==> src/rtl/triangle_scheduler.sv <==
// rtl/triangle_scheduler.sv - triangle command FIFO, engine issue FSM, screen clear sweep and VGA pixel mux
// Optional zero-area triangle culling: define TRI_SCHED_CULL_EN.
module triangle_scheduler #(
    parameter int         DEPTH        = 4,
    parameter int         SCREEN_W     = 160,
    parameter int         SCREEN_H     = 120,
    parameter logic [2:0] CLEAR_COLOUR = 3'b000
) (
    input  logic        clock,
    input  logic        resetn,
    input  logic        tri_valid,
    output logic        tri_ready,
    input  logic [50:0] tri_data,
    input  logic        clear_req,
    output logic [50:0] eng_data,
    output logic        eng_draw_en,
    input  logic        eng_done,
    input  logic [7:0]  eng_x,
    input  logic [7:0]  eng_y,
    input  logic [2:0]  eng_colour,
    input  logic        eng_plot,
    output logic [7:0]  vga_x,
    output logic [7:0]  vga_y,
    output logic [2:0]  vga_colour,
    output logic        vga_plot,
    output logic        busy,
    output logic        frame_done
);

    localparam int PTR_W = $clog2(DEPTH);
    localparam int CNT_W = PTR_W + 1;

    typedef enum logic [2:0] {
        S_IDLE,
        S_CLEAR,
        S_ISSUE,
        S_ARM,
        S_DRAW
    } state_t;

    state_t             state_q, state_d;
    logic [50:0]        mem_q [DEPTH];
    logic [50:0]        mem_d [DEPTH];
    logic [PTR_W-1:0]   wr_ptr_q, wr_ptr_d;
    logic [PTR_W-1:0]   rd_ptr_q, rd_ptr_d;
    logic [CNT_W-1:0]   count_q, count_d;
    logic               clear_pending_q, clear_pending_d;
    logic [50:0]        eng_data_q, eng_data_d;
    logic [7:0]         clr_x_q, clr_x_d;
    logic [7:0]         clr_y_q, clr_y_d;

    logic               push;
    logic               pop;
    logic               exit_to_idle;
    logic               fifo_empty;
    logic [50:0]        head;
    logic               cull;

    assign head       = mem_q[rd_ptr_q];
    assign fifo_empty = (count_q == '0);
    assign tri_ready  = (count_q != CNT_W'(DEPTH));
    assign push       = tri_valid & tri_ready;

`ifdef TRI_SCHED_CULL_EN
    // Twice the signed area; zero means the three vertices are collinear.
    logic signed [16:0] d_bax, d_cay, d_bay, d_cax;
    logic signed [33:0] area2;

    assign d_bax = $signed({9'd0, head[31:24]}) - $signed({9'd0, head[47:40]});
    assign d_cay = $signed({9'd0, head[7:0]})   - $signed({9'd0, head[39:32]});
    assign d_bay = $signed({9'd0, head[23:16]}) - $signed({9'd0, head[39:32]});
    assign d_cax = $signed({9'd0, head[15:8]})  - $signed({9'd0, head[47:40]});
    assign area2 = (d_bax * d_cay) - (d_bay * d_cax);
    assign cull  = (area2 == '0);
`else
    assign cull = 1'b0;
`endif

    always_comb begin
        state_d         = state_q;
        mem_d           = mem_q;
        wr_ptr_d        = wr_ptr_q;
        rd_ptr_d        = rd_ptr_q;
        count_d         = count_q;
        clear_pending_d = clear_pending_q | clear_req;
        eng_data_d      = eng_data_q;
        clr_x_d         = clr_x_q;
        clr_y_d         = clr_y_q;
        pop             = 1'b0;
        eng_draw_en     = 1'b0;
        exit_to_idle    = 1'b0;

        unique case (state_q)
            S_IDLE: begin
                if (clear_pending_q) begin
                    state_d         = S_CLEAR;
                    clear_pending_d = 1'b0;
                    clr_x_d         = '0;
                    clr_y_d         = '0;
                end else if (!fifo_empty) begin
                    pop = 1'b1;
                    if (!cull) begin
                        eng_data_d = head;
                        state_d    = S_ISSUE;
                    end
                end
            end
            S_CLEAR: begin
                if (clr_x_q == 8'(SCREEN_W - 1)) begin
                    clr_x_d = '0;
                    if (clr_y_q == 8'(SCREEN_H - 1)) begin
                        clr_y_d      = '0;
                        state_d      = S_IDLE;
                        exit_to_idle = 1'b1;
                    end else begin
                        clr_y_d = clr_y_q + 8'd1;
                    end
                end else begin
                    clr_x_d = clr_x_q + 8'd1;
                end
            end
            S_ISSUE: begin
                if (eng_done) begin
                    eng_draw_en = 1'b1;
                    state_d     = S_ARM;
                end
            end
            S_ARM: begin
                state_d = S_DRAW;
            end
            S_DRAW: begin
                if (eng_done) begin
                    state_d      = S_IDLE;
                    exit_to_idle = 1'b1;
                end
            end
            default: begin
                state_d = S_IDLE;
            end
        endcase

        if (push) begin
            mem_d[wr_ptr_q] = tri_data;
            wr_ptr_d        = wr_ptr_q + PTR_W'(1);
        end
        if (pop) begin
            rd_ptr_d = rd_ptr_q + PTR_W'(1);
        end
        unique case ({push, pop})
            2'b10:   count_d = count_q + CNT_W'(1);
            2'b01:   count_d = count_q - CNT_W'(1);
            default: count_d = count_q;
        endcase
    end

    always_ff @(posedge clock or negedge resetn) begin
        if (!resetn) begin
            state_q         <= S_IDLE;
            for (int i = 0; i < DEPTH; i++) begin
                mem_q[i] <= '0;
            end
            wr_ptr_q        <= '0;
            rd_ptr_q        <= '0;
            count_q         <= '0;
            clear_pending_q <= 1'b0;
            eng_data_q      <= '0;
            clr_x_q         <= '0;
            clr_y_q         <= '0;
        end else begin
            state_q         <= state_d;
            mem_q           <= mem_d;
            wr_ptr_q        <= wr_ptr_d;
            rd_ptr_q        <= rd_ptr_d;
            count_q         <= count_d;
            clear_pending_q <= clear_pending_d;
            eng_data_q      <= eng_data_d;
            clr_x_q         <= clr_x_d;
            clr_y_q         <= clr_y_d;
        end
    end

    // The clear sweep owns the pixel port; the engine may only write while drawing.
    always_comb begin
        if (state_q == S_CLEAR) begin
            vga_x      = clr_x_q;
            vga_y      = clr_y_q;
            vga_colour = CLEAR_COLOUR;
            vga_plot   = 1'b1;
        end else begin
            vga_x      = eng_x;
            vga_y      = eng_y;
            vga_colour = eng_colour;
            vga_plot   = eng_plot & (state_q == S_DRAW);
        end
    end

    assign eng_data   = eng_data_q;
    assign busy       = (state_q != S_IDLE) | !fifo_empty | clear_pending_q;
    assign frame_done = exit_to_idle & fifo_empty & !push & !clear_pending_q;

endmodule

==> config.mk <==
export PLATFORM = asap7
export DESIGN_NAME = triangle_scheduler
export DESIGN_NICKNAME = d
export VERILOG_FILES = /design/src/rtl/triangle_scheduler.sv
export SDC_FILE = /design/constraint.sdc
export NUM_CORES = 1
export LEC_CHECK = 0
export ABC_AREA = 0
export BUFFER_PORTS_ARGS = -buffer_cell BUFx2_ASAP7_75t_R
export CAP_MARGIN = 20
export CORE_MARGIN = 1.5
export CORE_UTILIZATION = 35
export CORNER = BC
export CTS_CLUSTER_DIAMETER = 40
export DETAILED_ROUTE_END_ITERATION = 16
export PLACE_DENSITY = 0.55
export SKIP_LAST_GASP = 1
export SYNTH_ARGS = -nofsm -noshare
export SYNTH_HDL_FRONTEND = slang
export SYNTH_SLANG_ARGS = --single-unit
==> constraint.sdc <==
# times in ps, capacitances in fF
create_clock -name clock -period 290 [get_ports clock]
set_input_delay 58 -clock clock [delete_from_list [all_inputs] [get_ports clock]]
set_output_delay 58 -clock clock [all_outputs]
set_load 2 [all_outputs]
* After elaboration in Yosys (flattened, before gate mapping)
Cells that the tools add are included.
** Word-level totals
- Register bits after elaboration :: 282
- Word-level logic and storage cells :: 95
** Operators by class
- Add/subtract/negate cells :: 6
- Magnitude comparators :: 3
- Bitwise operators :: 12
- Reduce and logical (&&, ||, !) cells :: 13
- Equal/unequal tests :: 15
- Muxes and demuxes :: 34
** Operators by type and width (count)
- $bwmux 204 :: 1
- $mux 51 :: 3
- $bmux 51 s2 :: 1
- $demux 51 s2 :: 1
- $mux 8 :: 6
- $pmux 8 s2 :: 2
- $mux 3 :: 7
- $add 8x1->8 const B :: 2
- $pmux 3 s5 :: 1
- $mux 1 :: 10
- $ne 2x2->1 const B :: 5
- $eq 8x7->1 const B :: 1
- $eq 8x8->1 const B :: 1
- $eq 3x2->1 const B :: 2
- $ge 3x3->1 const B :: 2
- $logic_not 3->1 :: 2
- $ne 3x3->1 const B :: 2
- $not 2->3 :: 2
- $pmux 3 s2 :: 1
- $reduce_and 3->1 :: 2
- $and 1x1->1 :: 5
- $reduce_and 5->1 :: 1
- $add 2x1->2 const B :: 2
- $reduce_bool 2->1 :: 2
- 14 further kinds :: 19

* Longest topological paths before layout
Gate-level depths: netlist of run 1.
- Depth after elaboration :: 7
- Depth in mapped cells :: 8

* Least setup slack after synthesis of run 1
Ideal clock, no wire load.
- Path kind :: register to output
- From :: register clr_y_q[0]
- To :: output frame_done
- Data arrival time :: 183.3 ps
- Buffers on the path :: 1
- Cell stages (with the launch flop) :: 7
- Path slack :: 48.7 ps
- Data required time :: 232.0 ps
- Cells stage by stage :: DFFASRHQNx1 -> BUFx6f -> OR3x2 -> OR5x1 -> OR3x1 -> NAND2x1 -> AND4x1
** Between the ends
- Cells in the longest elaborated chain, start to end :: 7
** Ends and longest elaborated chain
- start: declaration :: line 50 : logic [7:0] clr_y_q, clr_y_d;
- start signal: assignment :: line 178 : clr_y_q <= clr_y_d;
- $eq 8x7->1 :: line 111 : if (clr_y_q == 8'(SCREEN_H - 1)) begin
- $mux 1 :: line 111
- $mux 1 :: line 109 : if (clr_x_q == 8'(SCREEN_W - 1)) begin
- $pmux 1 s2 :: line 93 : unique case (state_q)
- $and 1x1->1 (3 in a row) :: line 199 : assign frame_done = exit_to_idle & fifo_empty & !push & !clear_pending_q;
- end: declaration :: line 27 : output logic frame_done
No other way between the ends.

* Worst setup path after layout of run 1
- From :: register clr_y_q[4]
- To :: output frame_done
The elaborated chain is that of the path after synthesis.

==> results of run 1 <==
[Yosys cell counts (8+ instances only)]
master	n	share of area
DFFASRHQNx1	282	0.52
AO21x1	231	0.099
NOR2x1	196	0.084
INVx1	172	0.037
NAND2x1	115	0.049
OA211x2	106	0.061
BUFx2	86	0.031
OR3x1	61	0.026
OA21x2	59	0.030
AND3x1	31	0.013
BUFx3	18	0.0077
AND2x2	17	0.0073
OAI21x1	8	0.0046
[sequential cells by signal (all words and copies together), names as in the netlist]
name             flops
eng_data            51
mem_q              204
clr_y_q              8
clear_pending_q      1
rd_ptr_q             2
clr_x_q              8
state_q              3
count_q              3
wr_ptr_q             2
[logic make-up (layout without fill, tap and decap cells)]
family,count (synthesis),after routing,share of synthesized area
and+or+nand+nor,439,439,0.190
AOI/OAI and AO/OA,413,413,0.199
DFF,282,282,0.525
buffers and inverters,278,410,0.0769
xor gates and xnor gates,11,11,0.00866
other,1,282,0.000215
[routing by layer]
| layer | global-route usage | wire [µm] |
|---|---|---|
| M7 | 0.00524 | 13 |
| M6 | 0.00452 | 10 |
| M5 | 0.0132 | 157 |
| M4 | 0.0135 | 323 |
| M3 | 0.142 | 2140 |
| M2 | 0.180 | 1880 |
[through the flow]
| step | instance area (µm²) | setup WS [ps] | total power [mW] | setup TNS [ps] | std cells |
|---|---|---|---|---|---|
| after floorplan | 216 | 48.7 | 4.20 | 0 | 1705 |
| after global placement | 230 | 32.2 | 4.43 | 0 | 1974 |
| after detailed placement | 230 | 31.4 | 4.45 | 0 | 1974 |
| after CTS | 238 | -15.7 | 5.56 | -15.7 | 2013 |
| after global routing | 238 | -22.0 | 5.73 | -22.0 | 2013 |
| final | 238 | -13.5 | 5.53 | -13.5 | 2013 |
[worst max-delay path: stages (launching register included)]
cell	delay, ps
DFFASRHQNx1	44
OR3x1	26
OR5x1	37
OR3x1	26
NAND2x1	9
AND4x1	23
BUFx3	15
[timing repair]
action	4_1_cts	5_1_grt
setup buffers	13	0
setup endpoints to repair	13	12
pin swaps	5	0
resized for setup	3	5
endpoints found under the hold margin	15	0
hold buffers	1	0
[path summary, 6_finish.rpt]
kind,to,slack (ps),cells after the start
setup / recovery,frame_done,-14,6
hold / removal,mem_q[201],6,2
setup reg to reg,mem_q[29],28,6
hold reg to reg,mem_q[127],48,2
max in group asynchronous,mem_q[139],179,3
min in group clock,mem_q[26],6,2
[power by group]
group          total, mW  switching [mW]  internal, mW
clock network       1.10           0.511         0.590
registers           2.50           0.422          2.08
logic               1.93           0.897          1.03
[layout make-up]
class                      instances  area share
inverter                         172      0.0318
clock inverter                     1    0.000368
timing repair buffer             213      0.0767
clock buffer                      24      0.0259
sequential                       282       0.449
tap                              176      0.0216
multi-input combinational        863       0.342
tie                              282      0.0519
==> metrics.txt, run 1 <==
outcome complete, but fails checks; register area 107 µm²; Post-DP HPWL 2940 µm; clock transition at the registers of the reported paths 13 ps; Min Hold Slack 5.67 ps; I/O pins 151; grt total ovfl 0; first-pass GRT wire length 6980 µm; CTS Buf Count 17; Via Count 13800; power density over the cells 23200 nW/µm²; nets@finish 1907; maximum clock insertion buffer count 3; Avg WL per Cell 2.25 µm; #FFs+latches synth 282; vias per cell 6.87; RSZ-0062 raised after global routing true; DRT Pass-1 Iters 4; area grow syn2layout 16.7%; Startpoint Class flop; die extent in y 27.1 µm; Post-synth top flop DFFASRHQNx1; static leakage 119 nW; max_cap viols 0; worst reg2reg path startpoint count_q[1]; Max Slew Vio Count 0; Peak VDD IR 6180 µV; setup violators final 1; initial core utilization 0.356; CORE AREA 572 µm²; violation count after the first detailed-route iteration 268; Netlist Area Pre-Place 204 µm²; most frequent cells in the layout 282 x DFFASRHQNx1, 282 x TIEHIx1, 231 x AO21x1, 196 x NOR2x1, 170 x INVx1; sequential area share after synthesis 0.525; Final min period 304 ps; async set-reset flop share out of synthesis 1.00; CP required 232 ps; ANT cells 0; GRT Total Usage 0.0727; final worst slack -13.5 ps; Gate Count Post-Synth 1424; crit share post-route 1.05; Crit Path Category flop to output port; CTS tree done; failing checks negative setup slack; yosys warns 1; area taken by multi-input logic gates 81.4 µm²; Max Clock Skew 5.91 ps; Remaining DRCs 0; final hold violation count 0; final core utilization 0.416; I/O Buffers 150; filler cell count 2856; Sink Count 282; Routability Congestion 0.534; Critical Path AT 246 ps; Slew @ Worst Pin 163 ps; Worst slew margin 0.492; ratio of cells with drive above 1 in the final layout 0.242; Max Freq 3290 MHz; clock insertion delay at the later pin of the skew report 67 ps; die footprint 736 µm²; post-route ant nets 0; mean cell area of the mapped netlist 0.143 µm²; vias in the first global route 12500; crit path max fanout 3; CP endpoint kind output port; WL final 4520 µm; htree depth 1; Setup crit start clr_y_q[4]; CTS root buf BUFx8; Worst Hold Class input port to asynchronous set/reset pin; synth unique cells 28; largest net degree at the start of global routing 116; Die Span X 27.1 µm; num rows 88
Note: power is estimated with default switching activity, not from simulation.
==> run 2: changes to the inputs <==
--- a/config.mk
+++ b/config.mk
@@ -6,7 +6,7 @@
 export NUM_CORES = 1
 export LEC_CHECK = 0
 export ABC_AREA = 0
-export BUFFER_PORTS_ARGS = -buffer_cell BUFx2_ASAP7_75t_R
+export BUFFER_PORTS_ARGS = -buffer_cell BUFx4_ASAP7_75t_R
 export CAP_MARGIN = 20
 export CORE_MARGIN = 1.5
 export CORE_UTILIZATION = 35
==> run 2 against run 1 <==
Effect of this change: the run still ends with negative setup slack unresolved; clock power about the same; non-clock buffer count unchanged; global-route usage decreased by 0.13 points; sequential cell count unchanged; utilization increased by 0.84 points; sequential share of layout area decreased by 0.89 points; via count increased by 0.82%; sequential power about the same; hold slack improved by 4.6 ps; die area unchanged; final area increased by 2.0%; routed wire length decreased by 1.5%; critical path type unchanged; largest cell class unchanged; largest power group unchanged; highest routed layer is now M5.
==> metrics.txt, run 2 (synthesis results as in run 1) <==
Crit Path Category flop to output port; failing checks negative setup slack; CTS tree done; vias per cell 6.91 (+0.62%); violation count after the first detailed-route iteration 293 (+9.3%); static leakage 125 nW (+5.5%); Routability Congestion 0.537 (+0.54%); Worst slew margin 0.511 (+0.0188); vias in the first global route 12500 (-0.17%); Biggest register mem_q; Final min period 307 ps (+3.12 ps); Remaining DRCs 0 (unchanged); largest net degree at the start of global routing 116 (unchanged); worst reg2reg path startpoint count_q[1]; final core utilization 0.424 (+0.00843); num rows 88 (unchanged); CP required 232 ps (about the same); final hold violation count 0 (unchanged); Min Hold Slack 10.3 ps (+4.59 ps); Max Clock Skew 5.75 ps (-0.160 ps); Worst path max stage delay 43 ps (about the same); Max Slew Vio Count 0 (unchanged); CP max stage cell DFFASRHQNx1; CORE AREA 572 µm² (unchanged); max reg flops 204 (unchanged); die extent in y 27.1 µm (unchanged); Startpoint Class flop; Sink Count 282 (unchanged); ratio of cells with drive above 1 in the final layout 0.244 (+0.00165); Critical Path AT 249 ps (+3 ps); most frequent cells in the layout 282 x DFFASRHQNx1, 282 x TIEHIx1, 231 x AO21x1, 196 x NOR2x1, 170 x INVx1; grt total ovfl 0 (unchanged); post-route ant nets 0 (unchanged); initial core utilization 0.356 (unchanged); GRT Total Usage 0.0715 (-0.00128); ANT cells 0 (unchanged); Worst Hold Class input port to flop; Via Count 13900 (+0.82%); outcome complete, but fails checks; final worst slack -16.6 ps (-3.12 ps); maximum clock insertion buffer count 3 (unchanged); RSZ-0062 raised after global routing true; setup violators final 1 (unchanged); WL final 4460 µm (-1.5%); Avg WL per Cell 2.21 µm (-1.7%); placed instance count 1971 (-0.15%); critical path, cell by cell OR3x2, OR5x1, OR3x1, NAND2x1, AND4x1, BUFx4f; I/O pins 151 (unchanged); power density over the cells 22900 nW/µm² (-1.6%); Die Span X 27.1 µm (unchanged); Setup crit start clr_y_q[2]; Peak VDD IR 6080 µV (-1.7%); htree depth 1 (unchanged); area grow syn2layout 19.1%; CP endpoint kind output port; Slew @ Worst Pin 157 ps (-6.00 ps); Reg2Reg Depth 6 (unchanged); clock transition at the registers of the reported paths 15 ps (+2 ps); Post-DP HPWL 2870 µm (-2.5%); CTS root buf BUFx8; crit path max fanout 3 (unchanged); Critical Path Sink frame_done; reg-to-reg endpoint mem_q[175]; DRT Pass-1 Iters 4 (unchanged); CTS Buf Count 17 (unchanged); clock insertion delay at the later pin of the skew report 66 ps (about the same); Max Freq 3260 MHz (-1.0%); crit share post-route 1.06 (+0.0107); max_cap viols 0 (unchanged); I/O Buffers 150 (unchanged); reg2reg setup slack 52 ps (+24 ps); die footprint 736 µm² (unchanged); first-pass GRT wire length 6890 µm (-1.2%); nets@finish 1907 (unchanged); Layout Cells excl Fill 2017 (+0.20%)
-- run 2: changes by cell type in the layout (fill, tap and decap cells not counted), sizes merged --
| cell | previous run | this run |
|---|---|---|
| INV | 173 | 177 |
-- run 2: metal layers --
metal	up-vias	GRT usage	wire length (µm)
M1	5185	-	-
M2	7998	0.175	1840
M3	644	0.142	2100
M4	117	0.0169	358
M5	0	0.0157	156
M6	0	0	0
M7	-	0	0
-- run 2: through the flow --
stage	cell area (µm²)	total power, mW	worst slack (ps)	setup TNS, ps
after floorplan	216	4.20	48.7	0
after global placement	235	4.45	37.7	0
after detailed placement	235	4.46	37.6	0
after CTS	242	5.57	-22.4	-22.4
after global routing	243	5.75	-25.5	-28.9
final	243	5.55	-16.6	-16.6
-- run 2: report_power, final --
part | internal [mW] | switching, mW | leakage [nW] | total (mW)
clock | 0.572 | 0.530 | 6.12 | 1.10
sequential | 2.08 | 0.420 | 31.4 | 2.50
combinational | 1.05 | 0.895 | 87.6 | 1.95
total | 3.70 | 1.84 | 125 | 5.55
-- run 2: repair_timing --
item / in CTS / in global routing
cloned: 0 / 2
endpoints found under the hold margin: 3 / 0
setup endpoints to repair: 20 / 15
setup buffers: 11 / 2
pin swaps: 6 / 6
hold buffers: 2 / 0
resized for setup: 7 / 3
-- run 2: worst min path at each step --
stage / endpoint / from / depth (start not counted)
after floorplan: clear_pending_q / resetn / 0
after global placement: mem_q[119] / mem_q[119] / 2
after detailed placement: mem_q[114] / mem_q[114] / 2
after CTS: mem_q[8] / tri_data[8] / 2
after global routing: mem_q[72] / tri_data[21] / 2
final: mem_q[98] / tri_data[47] / 2
-- run 2: cell type report --
class | instances | area (µm²)
tie | 282 | 12.3
fill | 2896 | 330
clock inverter | 5 | 0.496
sequential | 282 | 107
clock buffer | 24 | 5.89
inverter | 172 | 7.55
multi-input combinational | 863 | 81.4
timing repair buffer | 213 | 22.9
tap | 176 | 5.13
-- run 2: critical path, delay by kind of cell (launching register included) --
family,cells,cell delay (ps)
and+or+nand+nor,5,125
DFF,1,43
buffers and inverters,1,14
